**src/rtl/cpu_pkg.sv**
```systemverilog
// Core-wide constants shared by fetch, decode and the control unit.
// Holds instruction width, the canonical NOP, opcode encodings and the fetch FSM states.
package cpu_pkg;

  localparam int INSTR_WIDTH = 32;
  localparam logic [INSTR_WIDTH-1:0] NOP_INSTR = 32'h0000_0013;

  localparam logic [6:0] OPC_LOAD   = 7'b0000011;
  localparam logic [6:0] OPC_OP_IMM = 7'b0010011;
  localparam logic [6:0] OPC_AUIPC  = 7'b0010111;
  localparam logic [6:0] OPC_STORE  = 7'b0100011;
  localparam logic [6:0] OPC_OP     = 7'b0110011;
  localparam logic [6:0] OPC_LUI    = 7'b0110111;
  localparam logic [6:0] OPC_BRANCH = 7'b1100011;
  localparam logic [6:0] OPC_JALR   = 7'b1100111;
  localparam logic [6:0] OPC_JAL    = 7'b1101111;
  localparam logic [6:0] OPC_SYSTEM = 7'b1110011;

  typedef enum logic {
    ST_BOOT = 1'b0,
    ST_RUN  = 1'b1
  } fetch_state_e;

  function automatic logic [6:0] opcode_of(input logic [INSTR_WIDTH-1:0] instr);
    return instr[6:0];
  endfunction

endpackage

```
**src/rtl/fetch_buffer.sv**
```systemverilog
// Synchronous FIFO of {pc, instr} with flush and occupancy count.
// Latency: a push is visible at the head the cycle after; no bypass.
// Backpressure: none internally; the producer must never push while full.
module fetch_buffer #(
  parameter int DEPTH  = 2,
  parameter int DATA_W = 96
) (
  input  logic                      clk,
  input  logic                      arst_n,
  input  logic                      push,
  input  logic [DATA_W-1:0]         push_dat,
  input  logic                      pop,
  input  logic                      flush,
  output logic [DATA_W-1:0]         head_dat,
  output logic [$clog2(DEPTH):0]    count,
  output logic                      empty
);

  localparam int AW = $clog2(DEPTH);
  localparam int CNT_W = AW + 1;
  localparam logic [CNT_W-1:0] FULL_CNT = CNT_W'(DEPTH);

  logic [DATA_W-1:0] mem [DEPTH];
  logic [AW-1:0]     wr_ptr;
  logic [AW-1:0]     rd_ptr;
  logic              do_pop;

  assign empty    = (count == '0);
  assign do_pop   = pop && !empty;
  assign head_dat = mem[rd_ptr];

  always_ff @(posedge clk or negedge arst_n) begin
    if (!arst_n) begin
      wr_ptr <= '0;
      rd_ptr <= '0;
      count  <= '0;
    end else if (flush) begin
      wr_ptr <= '0;
      rd_ptr <= '0;
      count  <= '0;
    end else begin
      if (push)   wr_ptr <= wr_ptr + AW'(1);
      if (do_pop) rd_ptr <= rd_ptr + AW'(1);
      unique case ({push, do_pop})
        2'b10:   count <= count + CNT_W'(1);
        2'b01:   count <= count - CNT_W'(1);
        default: count <= count;
      endcase
    end
  end

  always_ff @(posedge clk) begin
    if (push && !flush) mem[wr_ptr] <= push_dat;
  end

  // Credit accounting upstream guarantees a slot for every response.
  assert property (@(posedge clk) disable iff (!arst_n) !(push && count == FULL_CNT));

endmodule

```
**src/rtl/fetch_stage.sv**
```systemverilog
// Instruction fetch: owns the PC, issues in-order imem reads, buffers and presents instructions to decode.
// Latency: first request 2 cycles after reset release; a response is visible to decode one cycle later.
// Backpressure: requests are credit-limited by in-flight plus buffered; decode stall holds the buffer head.
module fetch_stage
  import cpu_pkg::*;
#(
  parameter int                  PC_WIDTH        = 64,
  parameter logic [PC_WIDTH-1:0] RESET_PC        = '0,
  parameter int                  MAX_OUTSTANDING = 2
) (
  input  logic                   clk,
  input  logic                   arst_n,
  output logic                   imem_req_valid,
  input  logic                   imem_req_ready,
  output logic [PC_WIDTH-1:0]    imem_req_addr,
  input  logic                   imem_rsp_valid,
  input  logic [INSTR_WIDTH-1:0] imem_rsp_data,
  input  logic                   redirect_valid,
  input  logic [PC_WIDTH-1:0]    redirect_pc,
  output logic                   if_id_valid,
  input  logic                   if_id_ready,
  output logic [INSTR_WIDTH-1:0] if_id_instr,
  output logic [PC_WIDTH-1:0]    if_id_pc,
  output logic [6:0]             if_id_opcode
);

  localparam int CW = $clog2(MAX_OUTSTANDING) + 1;
  localparam logic [CW:0] CREDITS = (CW + 1)'(MAX_OUTSTANDING);
  localparam logic [PC_WIDTH-1:0] ALIGN_MASK = ~PC_WIDTH'(3);

  fetch_state_e state_q, state_d;
  logic         boot_q;
  logic         run;

  logic [PC_WIDTH-1:0] pc_q, rsp_pc_q, redirect_tgt;
  logic [CW-1:0]       outstanding_q, outstanding_d, kill_cnt_q, occupancy;
  logic                req_hs, push, pop, buf_empty;
  logic [PC_WIDTH+INSTR_WIDTH-1:0] head_dat;

  // boot_q keeps BOOT alive for one full cycle after the first edge that sees reset released.
  always_ff @(posedge clk or negedge arst_n) begin
    if (!arst_n) begin
      state_q <= ST_BOOT;
      boot_q  <= 1'b0;
    end else begin
      state_q <= state_d;
      boot_q  <= 1'b1;
    end
  end

  always_comb begin
    state_d = state_q;
    unique case (state_q)
      ST_BOOT: if (boot_q) state_d = ST_RUN;
      ST_RUN:  state_d = ST_RUN;
      default: state_d = ST_BOOT;
    endcase
  end

  always_comb begin
    run = (state_q == ST_RUN);
  end

  assign redirect_tgt   = redirect_pc & ALIGN_MASK;
  assign imem_req_valid = run && (({1'b0, outstanding_q} + {1'b0, occupancy}) < CREDITS);
  assign imem_req_addr  = pc_q;
  assign req_hs         = imem_req_valid && imem_req_ready;
  assign push           = imem_rsp_valid && (kill_cnt_q == '0) && !redirect_valid;
  assign pop            = if_id_valid && if_id_ready;
  assign outstanding_d  = outstanding_q + CW'(req_hs) - CW'(imem_rsp_valid);

  always_ff @(posedge clk or negedge arst_n) begin
    if (!arst_n) begin
      pc_q          <= RESET_PC;
      rsp_pc_q      <= RESET_PC;
      outstanding_q <= '0;
      kill_cnt_q    <= '0;
    end else begin
      outstanding_q <= outstanding_d;
      if (redirect_valid) begin
        // Everything still in flight after this cycle belongs to the old path.
        kill_cnt_q <= outstanding_d;
        pc_q       <= redirect_tgt;
        rsp_pc_q   <= redirect_tgt;
      end else begin
        if (req_hs) pc_q <= pc_q + PC_WIDTH'(4);
        if (imem_rsp_valid) begin
          if (kill_cnt_q != '0) kill_cnt_q <= kill_cnt_q - CW'(1);
          else                  rsp_pc_q   <= rsp_pc_q + PC_WIDTH'(4);
        end
      end
    end
  end

  fetch_buffer #(
    .DEPTH  (MAX_OUTSTANDING),
    .DATA_W (PC_WIDTH + INSTR_WIDTH)
  ) u_fetch_buffer (
    .clk      (clk),
    .arst_n   (arst_n),
    .push     (push),
    .push_dat ({rsp_pc_q, imem_rsp_data}),
    .pop      (pop),
    .flush    (redirect_valid),
    .head_dat (head_dat),
    .count    (occupancy),
    .empty    (buf_empty)
  );

  assign if_id_valid  = !buf_empty;
  assign if_id_instr  = buf_empty ? NOP_INSTR : head_dat[INSTR_WIDTH-1:0];
  assign if_id_pc     = buf_empty ? rsp_pc_q : head_dat[PC_WIDTH+INSTR_WIDTH-1:INSTR_WIDTH];
  assign if_id_opcode = opcode_of(if_id_instr);

endmodule

```
**config.mk**
```make
export PLATFORM = ihp-sg13g2
export DESIGN_NAME = fetch_stage
export DESIGN_NICKNAME = d
export VERILOG_FILES = /design/src/rtl/cpu_pkg.sv /design/src/rtl/fetch_buffer.sv /design/src/rtl/fetch_stage.sv
export SDC_FILE = /design/constraint.sdc
export NUM_CORES = 1
export LEC_CHECK = 0
export BUFFER_PORTS_ARGS = -buffer_cell sg13g2_buf_2
export CAP_MARGIN = 20
export CORE_UTILIZATION = 40
export DETAILED_ROUTE_END_ITERATION = 8
export GPL_ROUTABILITY_DRIVEN = 0
export PLACE_DENSITY = 0.71
export SYNTH_ARGS = -nofsm -noshare
export SYNTH_HDL_FRONTEND = slang
export SYNTH_HIERARCHICAL = 1
export SYNTH_SLANG_ARGS = --single-unit
```
**constraint.sdc**
```tcl
create_clock -name clk -period 2.3 [get_ports clk]
set_input_delay 0.115 -clock clk [delete_from_list [all_inputs] [get_ports clk]]
set_output_delay 0.115 -clock clk [all_outputs]
set_load 0.05 [all_outputs]
```
Yosys cells after proc, flatten, opt, wreduce, memory -nomap -nowiden
Memories as Yosys holds them, arrays and structs flattened.
Index checks and enable logic that the tools add are counted.

storage, ports and cells
  memories = 1
  flip-flop bits (word level) = 138
  RAM bits = 192
  logic and storage cells = 65
  input bits = 102

memories
  memory              words  width  read ports  clocked after Yosys merged registers in  write ports  line                RTL
  u_fetch_buffer.mem  2      96     1           0                                        1            fetch_buffer.sv:23  logic [DATA_W-1:0] mem [DEPTH];

operators by class
  reduce and logical (&&, ||, !) cells = 20
  $lt $le $gt $ge = 1
  muxes and demuxes = 20
  bitwise logic cells = 1
  equality and inequality tests = 3
  add/sub/neg operators = 10

operator list
  operator                 number
  $mux W64                 6
  $add A64 B3 Y64 const B  2
  $mux W32                 1
  $reduce_bool A2 Y1       6
  $mux W2                  4
  $logic_and A1 B1 Y1      7
  $mux W1                  7
  $logic_not A2 Y1         2
  $pmux W2 S2              1
  $reduce_and A2 Y1        2
  $sub A2 B1 Y2 const B    2
  $add A2 B2 Y3            1
  $lt A3 B2 Y1 const B     1
  $reduce_bool A3 Y1       1
  $add A1 B1 Y1 const B    2
  $add A2 B1 Y2            1
  $add A2 B1 Y2 const B    1
  $eq A2 B1 Y1 const B     1
  $eq A2 B2 Y1 const B     1
  $logic_not A1 Y1         2
  $ne A2 B2 Y1 const B     1
  $pmux W1 S2              1
  $sub A2 B1 Y2            1
  $not A1 Y1               1

Logic depth before layout (Yosys ltp)
Gate-level depths: netlist of the first run.

  depth after elaboration = 7
  mapped depth = 9

Cells and area by module
The synthesis of the first run kept the hierarchy.

modules (own cells, without submodules)
  module        times used  sequential area each (um^2)  cells each  area each (um^2)
  fetch_buffer  1           9601.8                       537         15690.9
  fetch_stage   1           6368.5                       851         15072.2

Worst setup path before layout of the first run
No wires, ideal clock.

  kind = register to register
  start point = register pc_q[25], in the netlist imem_req_addr[25]
  end point = register pc_q[57], in the netlist imem_req_addr[57]
  cell stages (with the launch flop) = 10
  path slack = 0.609 ns
  path buffers = 3
  setup time = 0.118 ns
  period minus slack after synthesis = 1.691 ns
  data arrival time = 1.573 ns
  data required time = 2.182 ns
  cells stage by stage = dfrbpq_1 > buf_8 > nand4_1 > nor4_2 > nand3_1 > buf_4 > buf_16 > nor3_2 > xor2_1 > mux2_1

between the ends
  cells in the longest elaborated chain, start to end = 3

RTL lines
  what                      line               RTL
  start: declaration        fetch_stage.sv:35  logic [PC_WIDTH-1:0] pc_q, rsp_pc_q, redirect_tgt;
  start signal: assignment  fetch_stage.sv:83  pc_q <= redirect_tgt;
  start signal: assignment  fetch_stage.sv:86  if (req_hs) pc_q <= pc_q + PC_WIDTH'(4);
  $add A64 B3 Y64           fetch_stage.sv:86
  $mux W64                  fetch_stage.sv:86
  $mux W64                  fetch_stage.sv:80  if (redirect_valid) begin

Every way passes these cells. The select of a mux whose other input is x is not followed.
A chain may end at the register's enable or synchronous reset.

Final worst setup path of the first run
  start point = register pc_q[14], in the netlist imem_req_addr[14]
  end point = register pc_q[37], in the netlist imem_req_addr[37]

The elaborated chain is that of the path after synthesis.

==> results of run 1 <==
how the worst max path moves through the flow:
stage          slack, ns               from  cells past startpoint                 to
5_1_grt             0.27  imem_req_addr[14]                      7  imem_req_addr[37]
4_1_cts             0.43   imem_req_addr[2]                      7  imem_req_addr[37]
2_1_floorplan       0.61  imem_req_addr[25]                      9  imem_req_addr[57]
3_3_place_gp        0.49        rsp_pc_q[8]                      8       rsp_pc_q[36]
6_report            0.43  imem_req_addr[14]                      7  imem_req_addr[37]
3_5_place_dp        0.44        rsp_pc_q[2]                      7       rsp_pc_q[26]
cells by family (layout without fill, tap and decap cells):
| family | after synthesis | in the layout | synth area share, % |
|---|---|---|---|
| xor+xnor | 108 | 108 | 5.10 |
| simple gates | 321 | 321 | 10.4 |
| flops | 326 | 326 | 51.9 |
| buf+inv | 134 | 596 | 4.68 |
| mux | 438 | 438 | 25.8 |
| other cells | 3 | 199 | 0.0708 |
| compound gates | 58 | 58 | 1.96 |
per-layer routing:
layer   share of wire, %  vias up  track usage [%]
Metal5             0.015        -                0
Metal4               1.4        4           0.0911
Metal3                47      142             14.5
Metal2                52     5523             20.7
Metal1                 -     6283                -
power by group through the flow:
| stage | sequential (W) | combinational (W) | clock (W) |
|---|---|---|---|
| after CTS | 0.0108 | 0.00402 | 0.00507 |
| after global routing | 0.0109 | 0.00430 | 0.00528 |
| after detailed placement | 0.0108 | 0.00388 | 0 |
| final | 0.0107 | 0.00399 | 0.00503 |
| after global placement | 0.0107 | 0.00384 | 0 |
| after floorplan | 0.0107 | 0.00285 | 0 |
cell type report:
type                            instances  area (sq um)  area share [%]
Multi-Input combinational cell        925         13300            34.7
Tie cell                              199          1440            3.76
Inverter                               26           142           0.369
Clock inverter                          1          7.26          0.0189
Timing Repair Buffer                  512          5110            13.3
Sequential cell                       326         16000            41.6
Clock buffer                           57          2390            6.22
synthesized netlist by cell type, drive strengths merged:
cell type / count / share of area, %
mux2: 438 / 26
dfrbpq: 326 / 52
buf: 108 / 4.2
xnor2: 62 / 2.9
nand4: 49 / 1.7
xor2: 46 / 2.2
nor2: 41 / 0.97
nor2b: 41 / 1.2
nand2: 39 / 0.92
nand3: 39 / 1.2
a21oi: 35 / 1.0
nor3: 27 / 1.0
and2: 26 / 0.77
inv: 26 / 0.46
and4: 20 / 0.94
nor4: 17 / 0.92
and3: 11 / 0.45
a21o: 9 / 0.37
a221oi: 8 / 0.38
or2: 8 / 0.24
o21ai: 5 / 0.15
nand2b: 3 / 0.088
tiehi: 2 / 0.047
a22oi: 1 / 0.035
tielo: 1 / 0.024
worst max-delay path, cell delays in order (launching register included):
cell	delay [ns]
sg13g2_dfrbpq_1	0.22
sg13g2_nand3_1	0.14
sg13g2_nor3_1	0.34
sg13g2_and4_1	0.38
sg13g2_buf_1	0.22
sg13g2_nand4_1	0.18
sg13g2_xnor2_1	0.13
sg13g2_mux2_1	0.14
flip-flops by register name (all words and copies together) (netlist names):
| register | flops |
|---|---|
| boot_q | 1 |
| u_fetch_buffer/count | 2 |
| kill_cnt_q | 2 |
| u_fetch_buffer/rd_ptr | 1 |
| outstanding_q | 2 |
| rsp_pc_q | 62 |
| imem_req_addr | 62 |
| run | 1 |
| u_fetch_buffer/mem | 192 |
| u_fetch_buffer/wr_ptr | 1 |
metrics by stage:
| stage | power (W) | area, sq um |
|---|---|---|
| finish | 0.0198 | 38400 |
| floorplan | 0.0136 | 32200 |
| global route | 0.0205 | 38400 |
| CTS | 0.0198 | 38400 |
| detailed placement | 0.0147 | 34500 |
| global placement | 0.0146 | 34500 |
==> impl_metrics.toml, run 1 <==
[status]
run_status = "finished clean"

[route]
routed_wire_length_per_instance_um = 32.1
detail-route-antenna-nets = 0
detailedRoute.firstIterationViolations = 585
routed-wl-metal4_um = 902
drc_errors = 0
via_per_inst = 5.84
detailroute.wirelength.metal3_um = 30600
totalWireLength_um = 65700
detailedRoute.firstPassIterationCount = 5
route.layer.metal2.wl_um = 34200
num_vias = 12000

[worst_setup_path]
critPathKind = "reg2reg"
worst_ep_required_time_ns = 2.52
worst-r2r-setup-slack_ns = 0.43
crit_path_end_kind = "register"
worst_r2r_path_depth = 7
timing.critical_path.arrival_ns = 2.08
crit_path_start_kind = "register"
timing.rr.start = "imem_req_addr[14]"
worstPathMaxFanout = 7
rr_endpoint = "imem_req_addr[37]"

[floorplanning]
n_tap_cell = 0
die_w_um = 312
die_area_sq_um = 97500
initial_core_util_pct = 40.8
die_height_um = 312
ios = 271
num_rows = 72
placeableCoreArea_sq_um = 75400

[layout]
layout-drive-gt1-share_pct = 17.8
area.growth.synth_to_final_pct = 24.8
finalCoreUtilization_pct = 50.9
design.final.nets = 2142
layout.cells.most_common_list = "sg13g2_mux2_1 (438), sg13g2_dfrbpq_1 (326), sg13g2_buf_2 (282)"
most_frequent_standard_cell_in_the_layout_excluding_fill_and_tap_cells = "sg13g2_mux2_1"
n_fill_cell = 4040
fin_cells = 2046
insertedDiodeCount = 0

[timing]
number_of_max_fanout_violations_in_the_final_report = 0
max_slew.worst_pin.slew_ns = 0.372
fmax_mhz = 535
setup-violations-final = 0
period_share_pct = 81.2
setup_total_negative_slack_ns = 0
slew-limit-headroom_pct = 85.2
slew_viol_final = 0
skew_ns = 0.0153
grt_setup_unrepaired = "no"
post-route-min-period_ns = 1.87
report.final.hold_viol_count = 0
final.setup.worst_slack_ns = 0.432
fin_worst_hold_slack_ns = 0.0442

[grt]
grt.total_usage_pct = 8.67
first_pass_grt_wire_length_um = 98400
grt_start_max_net_pins = 9
via_count_of_the_first_global_routing_pass = 13000
grt_remaining_overflow = 0
antenna_found_initial = 0

[min_path]
worst_hold_start = "imem_rsp_valid"
holdCritPathClass = "in2reg"
hold_end = "outstanding_q[0]"
min_path_cells = 3

[placement]
dpl.cell_count = 1893
buffer_ports.inserted = 266
dpl.hpwl_um = 51000
preCtsSetupSlack_ns = 0.437

[cts]
clock_tree.htree_level_count = 3
cts_root_buf = "sg13g2_buf_8"
ctsResizeCount = 0
worst_skew_pair.late_latency_ns = 0.34
numClockSinks = 326
max-clock-path-buffers = 3
cts.repair_timing.setup_buffer_count = 0
clock_buffers_created_by_tritoncts = 50
cts_hold_buf = 94
clock_transition_time_at_the_flip_flop_clock_pins_of_the_worst_setup_and_hold_paths_ns = 0.03
clock_tree_from_tritoncts = "done"

[pwr]
pwr_density_cell_nw_per_um2 = 515
clock_power_share_pct = 25.4
power.net_switching_w = 0.00435
vdd_drop_max_mv = 8.63
cellInternalPower_w = 0.0154
power.switching_fraction_pct = 22.0
cellLeakagePower_nw = 2610
gate_power_share_pct = 20.2
power.sequential.fraction_pct = 54.4

[synth]
synth-seq-cells = 326
synthesis.area_per_instance_sq_um = 22.2
number_of_distinct_library_cell_variants_in_the_gate_level_netlist_after_synthesis = 33
synth_sequential_area_ratio_pct = 51.9
post_synthesis_instance_area_sq_um = 30800
synth-warning-count = 4
syn-instance-count = 1388

[flow_run]
maxCapViolCount = 0
Power figures use the tool's default switching activity.
==> run 2, diff against run 1 <==
--- a/config.mk
+++ b/config.mk
@@ -5,6 +5,7 @@
 export SDC_FILE = /design/constraint.sdc
 export NUM_CORES = 1
 export LEC_CHECK = 0
+export ABC_AREA = 1
 export BUFFER_PORTS_ARGS = -buffer_cell sg13g2_buf_2
 export CAP_MARGIN = 20
 export CORE_UTILIZATION = 40
==> constraint.sdc (replaced) <==
create_clock -name clk -period 1.8 [get_ports clk]
set_input_delay 0.09 -clock clk [delete_from_list [all_inputs] [get_ports clk]]
set_output_delay 0.09 -clock clk [all_outputs]
set_load 0.05 [all_outputs]
==> run 2 against run 1 <==
Net effect:
- the flow now finishes with violations (setup timing)
- highest routed layer unchanged
- utilization is 2.6 points higher
- global-route usage is 1.8 points higher
- register-to-register slack worse by 1.4 ns
- largest cell class unchanged
- critical path depth is 15 higher
- setup slack worse by 1.4 ns
- cell count is 49% higher
- sequential share of layout area is 4.0 points lower
==> impl_metrics.toml, run 2 <==
[synth]
synth_commonest_cells = "sg13g2_nand2_1 (354), sg13g2_dfrbpq_1 (326), sg13g2_o21ai_1 (294), sg13g2_inv_1 (259), sg13g2_nor2_1 (107)"
number_of_distinct_library_cell_variants_in_the_gate_level_netlist_after_synthesis = 34
post-synth-top-area-cell = "sg13g2_dfrbpq_1"
post_synthesis_instance_area_sq_um = 32300
syn-instance-count = 2103
synth-seq-cells = 326
synth_flop_cell = "sg13g2_dfrbpq_1"
synth_top_area_share_pct = 49.4
synth_area_leaders = "sg13g2_dfrbpq_1 (49%), sg13g2_o21ai_1 (8.3%), sg13g2_nand2_1 (8.0%)"
synth-compound-area-share_pct = 14.3
yosys.area_share.xor_xnor_pct = 2.74
synth-warning-count = 4
yosys.cell_count.top_type = "sg13g2_nand2_1"
fraction_of_the_mapped_netlist_area_in_simple_logic_gates_pct = 18.7
synth_comb_area_leader = "simple AND/OR/NAND/NOR gates"
post_synthesis_mux_area_share_pct = 5.62
synthesis.area_per_instance_sq_um = 15.4
synth_sequential_area_ratio_pct = 49.4

[route]
detailedRoute.firstPassIterationCount = 5
totalWireLength_um = 83000
detail-route-antenna-nets = 0
via_per_inst = 5.89
num_vias = 18000
routed_wire_length_per_instance_um = 27.2
detailedRoute.firstIterationViolations = 1210
drc_errors = 0

[worst_setup_path]
rr_endpoint = "rsp_pc_q[56]"
worst_r2r_path_depth = 22
critPathKind = "reg2reg"
critPathMaxStageDelay_ns = 0.21
worst-r2r-setup-slack_ns = -0.97
crit_path_start_kind = "register"
critical-path-top-cell-by-count = "sg13g2_nor3_2"
worst_ep_required_time_ns = 1.96
timing.rr.start = "rsp_pc_q[3]"
worstPathMaxFanout = 4
critical_path_top_delay_cell = "sg13g2_nand4_1"
crit_path_end_kind = "register"
critical_path.cell_chain = "nand3_1, buf_2, nor3_2, nand4_1, nor3_2, nand4_1, nor2_2, nand2_2, nor2_2, nand3_1, nor3_2, nand4_1, buf_2, nor3_2, buf_1, nand4_1, buf_2, nor3_2, buf_1, nand3_1, nand3_1, nand2_1"
timing.critical_path.arrival_ns = 2.92

[pwr]
gate_power_share_pct = 27.8
pwr_density_cell_nw_per_um2 = 673
power.net_switching_w = 0.00842
cellInternalPower_w = 0.0201
power.switching_fraction_pct = 29.5
power.sequential.fraction_pct = 48.0
vdd_drop_max_mv = 14.1
design_power_total_w = 0.0286
cellLeakagePower_nw = 2580
clock_power_share_pct = 24.2

[layout]
layout.cells.most_common_list = "sg13g2_buf_1 (413), sg13g2_buf_2 (344), sg13g2_nand2_1 (334)"
largest_register_ffs = 192
layout-drive-gt1-share_pct = 18.0
most_frequent_standard_cell_in_the_layout_excluding_fill_and_tap_cells = "sg13g2_buf_1"
insertedDiodeCount = 0
most_flops_register = "u_fetch_buffer/mem"
area.growth.synth_to_final_pct = 31.5
design.final.nets = 3143
fin_cells = 3047

[timing]
grt_setup_unrepaired = "yes"
period_share_pct = 154
slew_viol_final = 0
final.setup.worst_slack_ns = -0.967
max_slew.worst_pin.slew_ns = 0.282
report.final.hold_viol_count = 0
post-route-min-period_ns = 2.77
fmax_mhz = 361
number_of_max_fanout_violations_in_the_final_report = 0
skew_ns = 0.00969
slew-limit-headroom_pct = 88.7
setup-violations-final = 84

[grt]
antenna_found_initial = 0
via_count_of_the_first_global_routing_pass = 17800
grt.total_usage_pct = 10.5
grt_remaining_overflow = 0
first_pass_grt_wire_length_um = 126000
grt_start_max_net_pins = 9

[cts]
numClockSinks = 326
worst_skew_pair.late_latency_ns = 0.28
clock_transition_time_at_the_flip_flop_clock_pins_of_the_worst_setup_and_hold_paths_ns = 0.02
max-clock-path-buffers = 3
clock_buffers_created_by_tritoncts = 50
clock_tree.htree_level_count = 3
clock_tree_from_tritoncts = "done"
cts_root_buf = "sg13g2_buf_16"

[floorplanning]
initial_core_util_pct = 40.7
placeableCoreArea_sq_um = 79400
die_height_um = 319
num_rows = 74
n_tap_cell = 0
ios = 271
die_w_um = 319
die_area_sq_um = 102000

[placement]
dpl.hpwl_um = 63500
buffer_ports.inserted = 266
preCtsSetupSlack_ns = -0.793
dpl.cell_count = 2840

[min_path]
hold_end = "imem_req_addr[62]"
holdCritPathClass = "in2reg"
worst_hold_start = "redirect_pc[62]"
min_path_cells = 3

[flow_run]
maxCapViolCount = 0

[status]
violations = "setup timing"
run_status = "finished, violations left"
## run 2: worst max-delay path by stage
stage / end / startpoint
after detailed placement: imem_req_addr[58] / imem_req_addr[2]
final: rsp_pc_q[56] / rsp_pc_q[3]
after global routing: rsp_pc_q[48] / rsp_pc_q[3]
after CTS: imem_req_addr[59] / imem_req_addr[3]
after floorplan: imem_req_addr[60] / imem_req_addr[2]
after global placement: imem_req_addr[60] / imem_req_addr[2]
## run 2: cell type report
class,instances,area (sq um)
clock buffers,57,2590
multi-input cells,1383,13800
inverters,261,1450
tie cells,197,1430
fillers,4380,36900
flip-flops and latches,326,16000
repair buffers,822,7250
clock inverters,1,7.26
## run 2: power groups by stage
stage | registers, W | clock network, W | logic [W]
2_1_floorplan | 0.0140 | 0 | 0.00482
3_3_place_gp | 0.0137 | 0 | 0.00759
3_5_place_dp | 0.0138 | 0 | 0.00772
4_1_cts | 0.0137 | 0.00695 | 0.00790
5_1_grt | 0.0139 | 0.00725 | 0.00862
6_report | 0.0137 | 0.00692 | 0.00795
## run 2: per-stage QoR
step,setup TNS (ns),area [sq um],utilization (%),hold slack [ns]
after CTS,-37.88,42600,53.7,0.000804
after floorplan,-32.45,33900,-,0.187
after global placement,-33.27,37900,47.8,0.274
after detailed placement,-38.58,37900,47.8,0.270
final,-54.08,42500,53.5,0.0401
after global routing,-66.79,42500,53.5,0.00372
## run 2: critical path: cells and delay by family (launching register included)
family                 cells  cell delay [ns]
AND/OR/NAND/NOR           17             1.90
buffers and inverters      5             0.56
flip-flops                 1             0.19
## run 2: kinds of logic (layout without fill, tap and decap cells)
kind of cell | Yosys count | in the layout
flops | 326 | 326
buf+inv | 391 | 1141
xor+xnor | 61 | 61
other cells | 3 | 197
simple gates | 732 | 732
compound gates | 490 | 490
mux | 100 | 100
## run 2: per-layer routing
layer / GRT usage (%) / wire (um) / vias up
Metal3: 16.2 / 36200 / 703
Metal1: - / - / 8944
Metal5: 0 / 83 / -
Metal4: 0.585 / 4920 / 15
Metal2: 26.2 / 41800 / 8292
## run 2: timing repair
item                                   CTS  global route
resized for setup                       54            77
setup endpoints to repair               81           208
endpoints found under the hold margin   69             0
pin swaps                               35            64
setup buffers                          182            51
hold buffers                            39             0
==> run 3, diff against run 2 <==
--- a/config.mk
+++ b/config.mk
@@ -6,9 +6,10 @@
 export NUM_CORES = 1
 export LEC_CHECK = 0
 export ABC_AREA = 1
-export BUFFER_PORTS_ARGS = -buffer_cell sg13g2_buf_2
+export BUFFER_PORTS_ARGS = -buffer_cell sg13g2_buf_4
 export CAP_MARGIN = 20
 export CORE_UTILIZATION = 40
+export CTS_BUF_LIST = sg13g2_buf_8 sg13g2_buf_16
 export DETAILED_ROUTE_END_ITERATION = 8
 export GPL_ROUTABILITY_DRIVEN = 0
 export PLACE_DENSITY = 0.71
==> run 3 against run 2 <==
Net effect:
- the flow still finishes with violations (setup timing)
- die area unchanged
- cell count down 0.92%
- global-route usage about the same
- clock power down 0.7%
- highest routed layer unchanged
- worst hold slack better by 0.0049 ns
- combinational power up 6.5%
- sequential share of layout area down 1.2 points
- register-to-register slack better by 0.05 ns
- largest cell class unchanged
==> impl_metrics.toml, run 3 (synthesis results as in run 2) <==
[route]
detailedRoute.firstIterationViolations = 1089
num_vias = 17700
totalWireLength_um = 82300
routed_wire_length_per_instance_um = 27.3
detailedRoute.firstPassIterationCount = 5
via_per_inst = 5.86
detail-route-antenna-nets = 0
drc_errors = 0

[floorplanning]
die_area_sq_um = 102000
die_height_um = 319
ios = 271
initial_core_util_pct = 40.7
n_tap_cell = 0
placeableCoreArea_sq_um = 79400
die_w_um = 319
num_rows = 74

[worst_setup_path]
worst_ep_required_time_ns = 1.95
worst-r2r-setup-slack_ns = -0.91
critical_path.cell_chain = "nand3_1, nor3_2, nand4_1, buf_2, nor3_2, nand4_1, buf_1, nor2_2, nand2_2, nor2_2, nand3_1, nor3_2, nand4_1, nor3_2, buf_1, nand2_2, nor2_2, nand3_1, buf_2, nor2_2, nand2_2, nand3_1, a21oi_2"
crit_path_start_kind = "register"
worstPathMaxFanout = 3
critical_path.n_buffers_inverters = 4
critical_path_top_delay_cell = "sg13g2_dfrbpq_2"
critPathMaxStageDelay_ns = 0.19
critPathKind = "reg2reg"
crit_path_end_kind = "register"
worst_r2r_path_depth = 23
critPathTopFamily = "simple AND/OR/NAND/NOR gates"
setup.worst_path.start = "rsp_pc_q[3]"
timing.critical_path.arrival_ns = 2.86
crit_cells = 23
rr_endpoint = "rsp_pc_q[47]"
timing.rr.start = "rsp_pc_q[3]"
crit_end = "rsp_pc_q[47]"

[timing]
skew_ns = 0.00548
report.final.hold_viol_count = 0
post-route-min-period_ns = 2.71
grt_setup_unrepaired = "yes"
slew-limit-headroom_pct = 89.3
fmax_mhz = 369
number_of_max_fanout_violations_in_the_final_report = 0
max_slew.worst_pin.slew_ns = 0.267
final.setup.worst_slack_ns = -0.912
slew_viol_final = 0
period_share_pct = 151
setup-violations-final = 83

[placement]
buffer_ports.inserted = 266
dpl.hpwl_um = 64200

[cts]
max-clock-path-buffers = 3
worst_skew_pair.late_latency_ns = 0.28
cts_root_buf = "sg13g2_buf_16"
clock_tree_from_tritoncts = "done"
clock_buffers_created_by_tritoncts = 50
numClockSinks = 326
clock_transition_time_at_the_flip_flop_clock_pins_of_the_worst_setup_and_hold_paths_ns = 0.02
clock_tree.htree_level_count = 3

[layout]
layout-drive-gt1-share_pct = 18.7
layout.cells.most_common_list = "sg13g2_buf_1 (359), sg13g2_nand2_1 (334), sg13g2_dfrbpq_1 (321)"
most_frequent_standard_cell_in_the_layout_excluding_fill_and_tap_cells = "sg13g2_buf_1"
finalCoreUtilization_pct = 55.3
design.final.nets = 3115
most_flops_register = "u_fetch_buffer/mem"
largest_register_ffs = 192
area.growth.synth_to_final_pct = 35.9
insertedDiodeCount = 0

[pwr]
cellLeakagePower_nw = 2540
pwr_density_cell_nw_per_um2 = 662
vdd_drop_max_mv = 12.0
design_power_total_w = 0.0291

[grt]
grt_start_max_net_pins = 9
via_count_of_the_first_global_routing_pass = 18200
first_pass_grt_wire_length_um = 127000
grt_remaining_overflow = 0
antenna_found_initial = 0
grt.total_usage_pct = 10.5

[status]
violations = "setup timing"
run_status = "finished, violations left"

[flow_run]
maxCapViolCount = 0

[min_path]
holdCritPathClass = "in2reg"
## run 3: changes by cell type in the layout (fill, tap and decap cells not counted), moves of 3 or more
cell,change
sg13g2_buf_2,-256
sg13g2_nor2_1,-3
sg13g2_buf_1,-54
sg13g2_nor2_2,+3
sg13g2_dlygate4sd3_1,+6
sg13g2_buf_4,+274
## run 3: worst min-delay path by stage
stage | startpoint | to | slack [ns] | depth (start not counted)
after global placement | boot_q | run | 0.27 | 1
after detailed placement | boot_q | run | 0.27 | 1
after global routing | redirect_pc[37] | imem_req_addr[37] | 0.0002 | 3
final | redirect_pc[40] | imem_req_addr[40] | 0.04 | 3
after floorplan | arst_n | boot_q | 0.19 | 0
after CTS | redirect_pc[45] | imem_req_addr[45] | 0.0008 | 3
## run 3: stage by stage
step           cells  cell area, sq um  TNS [ns]  hold WS (ns)  setup slack [ns]
3_3_place_gp    2818             39300    -31.35         0.272            -0.706
4_1_cts         3065             43900    -40.10      0.000836            -0.722
5_1_grt         3019             43900    -56.34      0.000159             -1.09
2_1_floorplan   2297             33900    -32.45         0.187            -0.761
3_5_place_dp    2819             39300    -37.56         0.274            -0.779
6_report        3019             43900    -44.14        0.0450            -0.912
## run 3: per-layer routing
layer / up-vias / GRT usage, % / routed length, um / part of all wire, %
Metal1: 8896 / - / - / -
Metal2: 8204 / 25.9 / 42000 / 51
Metal3: 574 / 16.4 / 36000 / 44
Metal4: 14 / 0.706 / 4290 / 5.2
Metal5: - / 0 / 75 / 0.091
## run 3: power by group
part	total, W	internal (W)	switching [W]
logic	0.00847	0.00326	0.00521
registers	0.0137	0.0128	0.000925
clock network	0.00687	0.00460	0.00227
total	0.0291	0.0206	0.00841
## run 3: worst register-to-register path: stages, from the launching register on
cell,delay (ns)
sg13g2_dfrbpq_2,0.19
sg13g2_nand3_1,0.13
sg13g2_nor3_2,0.11
sg13g2_nand4_1,0.11
sg13g2_buf_2,0.11
sg13g2_nor3_2,0.09
sg13g2_nand4_1,0.13
sg13g2_buf_1,0.11
sg13g2_nor2_2,0.06
sg13g2_nand2_2,0.07
sg13g2_nor2_2,0.07
sg13g2_nand3_1,0.13
sg13g2_nor3_2,0.15
sg13g2_nand4_1,0.19
sg13g2_nor3_2,0.15
sg13g2_buf_1,0.11
sg13g2_nand2_2,0.06
sg13g2_nor2_2,0.07
sg13g2_nand3_1,0.13
sg13g2_buf_2,0.13
sg13g2_nor2_2,0.08
sg13g2_nand2_2,0.08
sg13g2_nand3_1,0.06
sg13g2_a21oi_2,0.07
## run 3: area by class of cell
cell class	instances	area, sq um
clock inverter	1	7.26
fill	4274	35500
inverter	261	1460
sequential	326	16000
clock buffer	57	2590
multi-input combinational	1383	13800
timing repair buffer	794	8660
tie	197	1430
## run 3: repair_timing
| action | 4_1_cts | 5_1_grt |
|---|---|---|
| hold buffers | 43 | 2 |
| gates resized for setup | 61 | 79 |
| hold endpoints to repair | 78 | 2 |
| cloned | 0 | 0 |
| endpoints found under the setup margin | 80 | 101 |
| pin swaps | 44 | 63 |
| setup buffers | 168 | 40 |
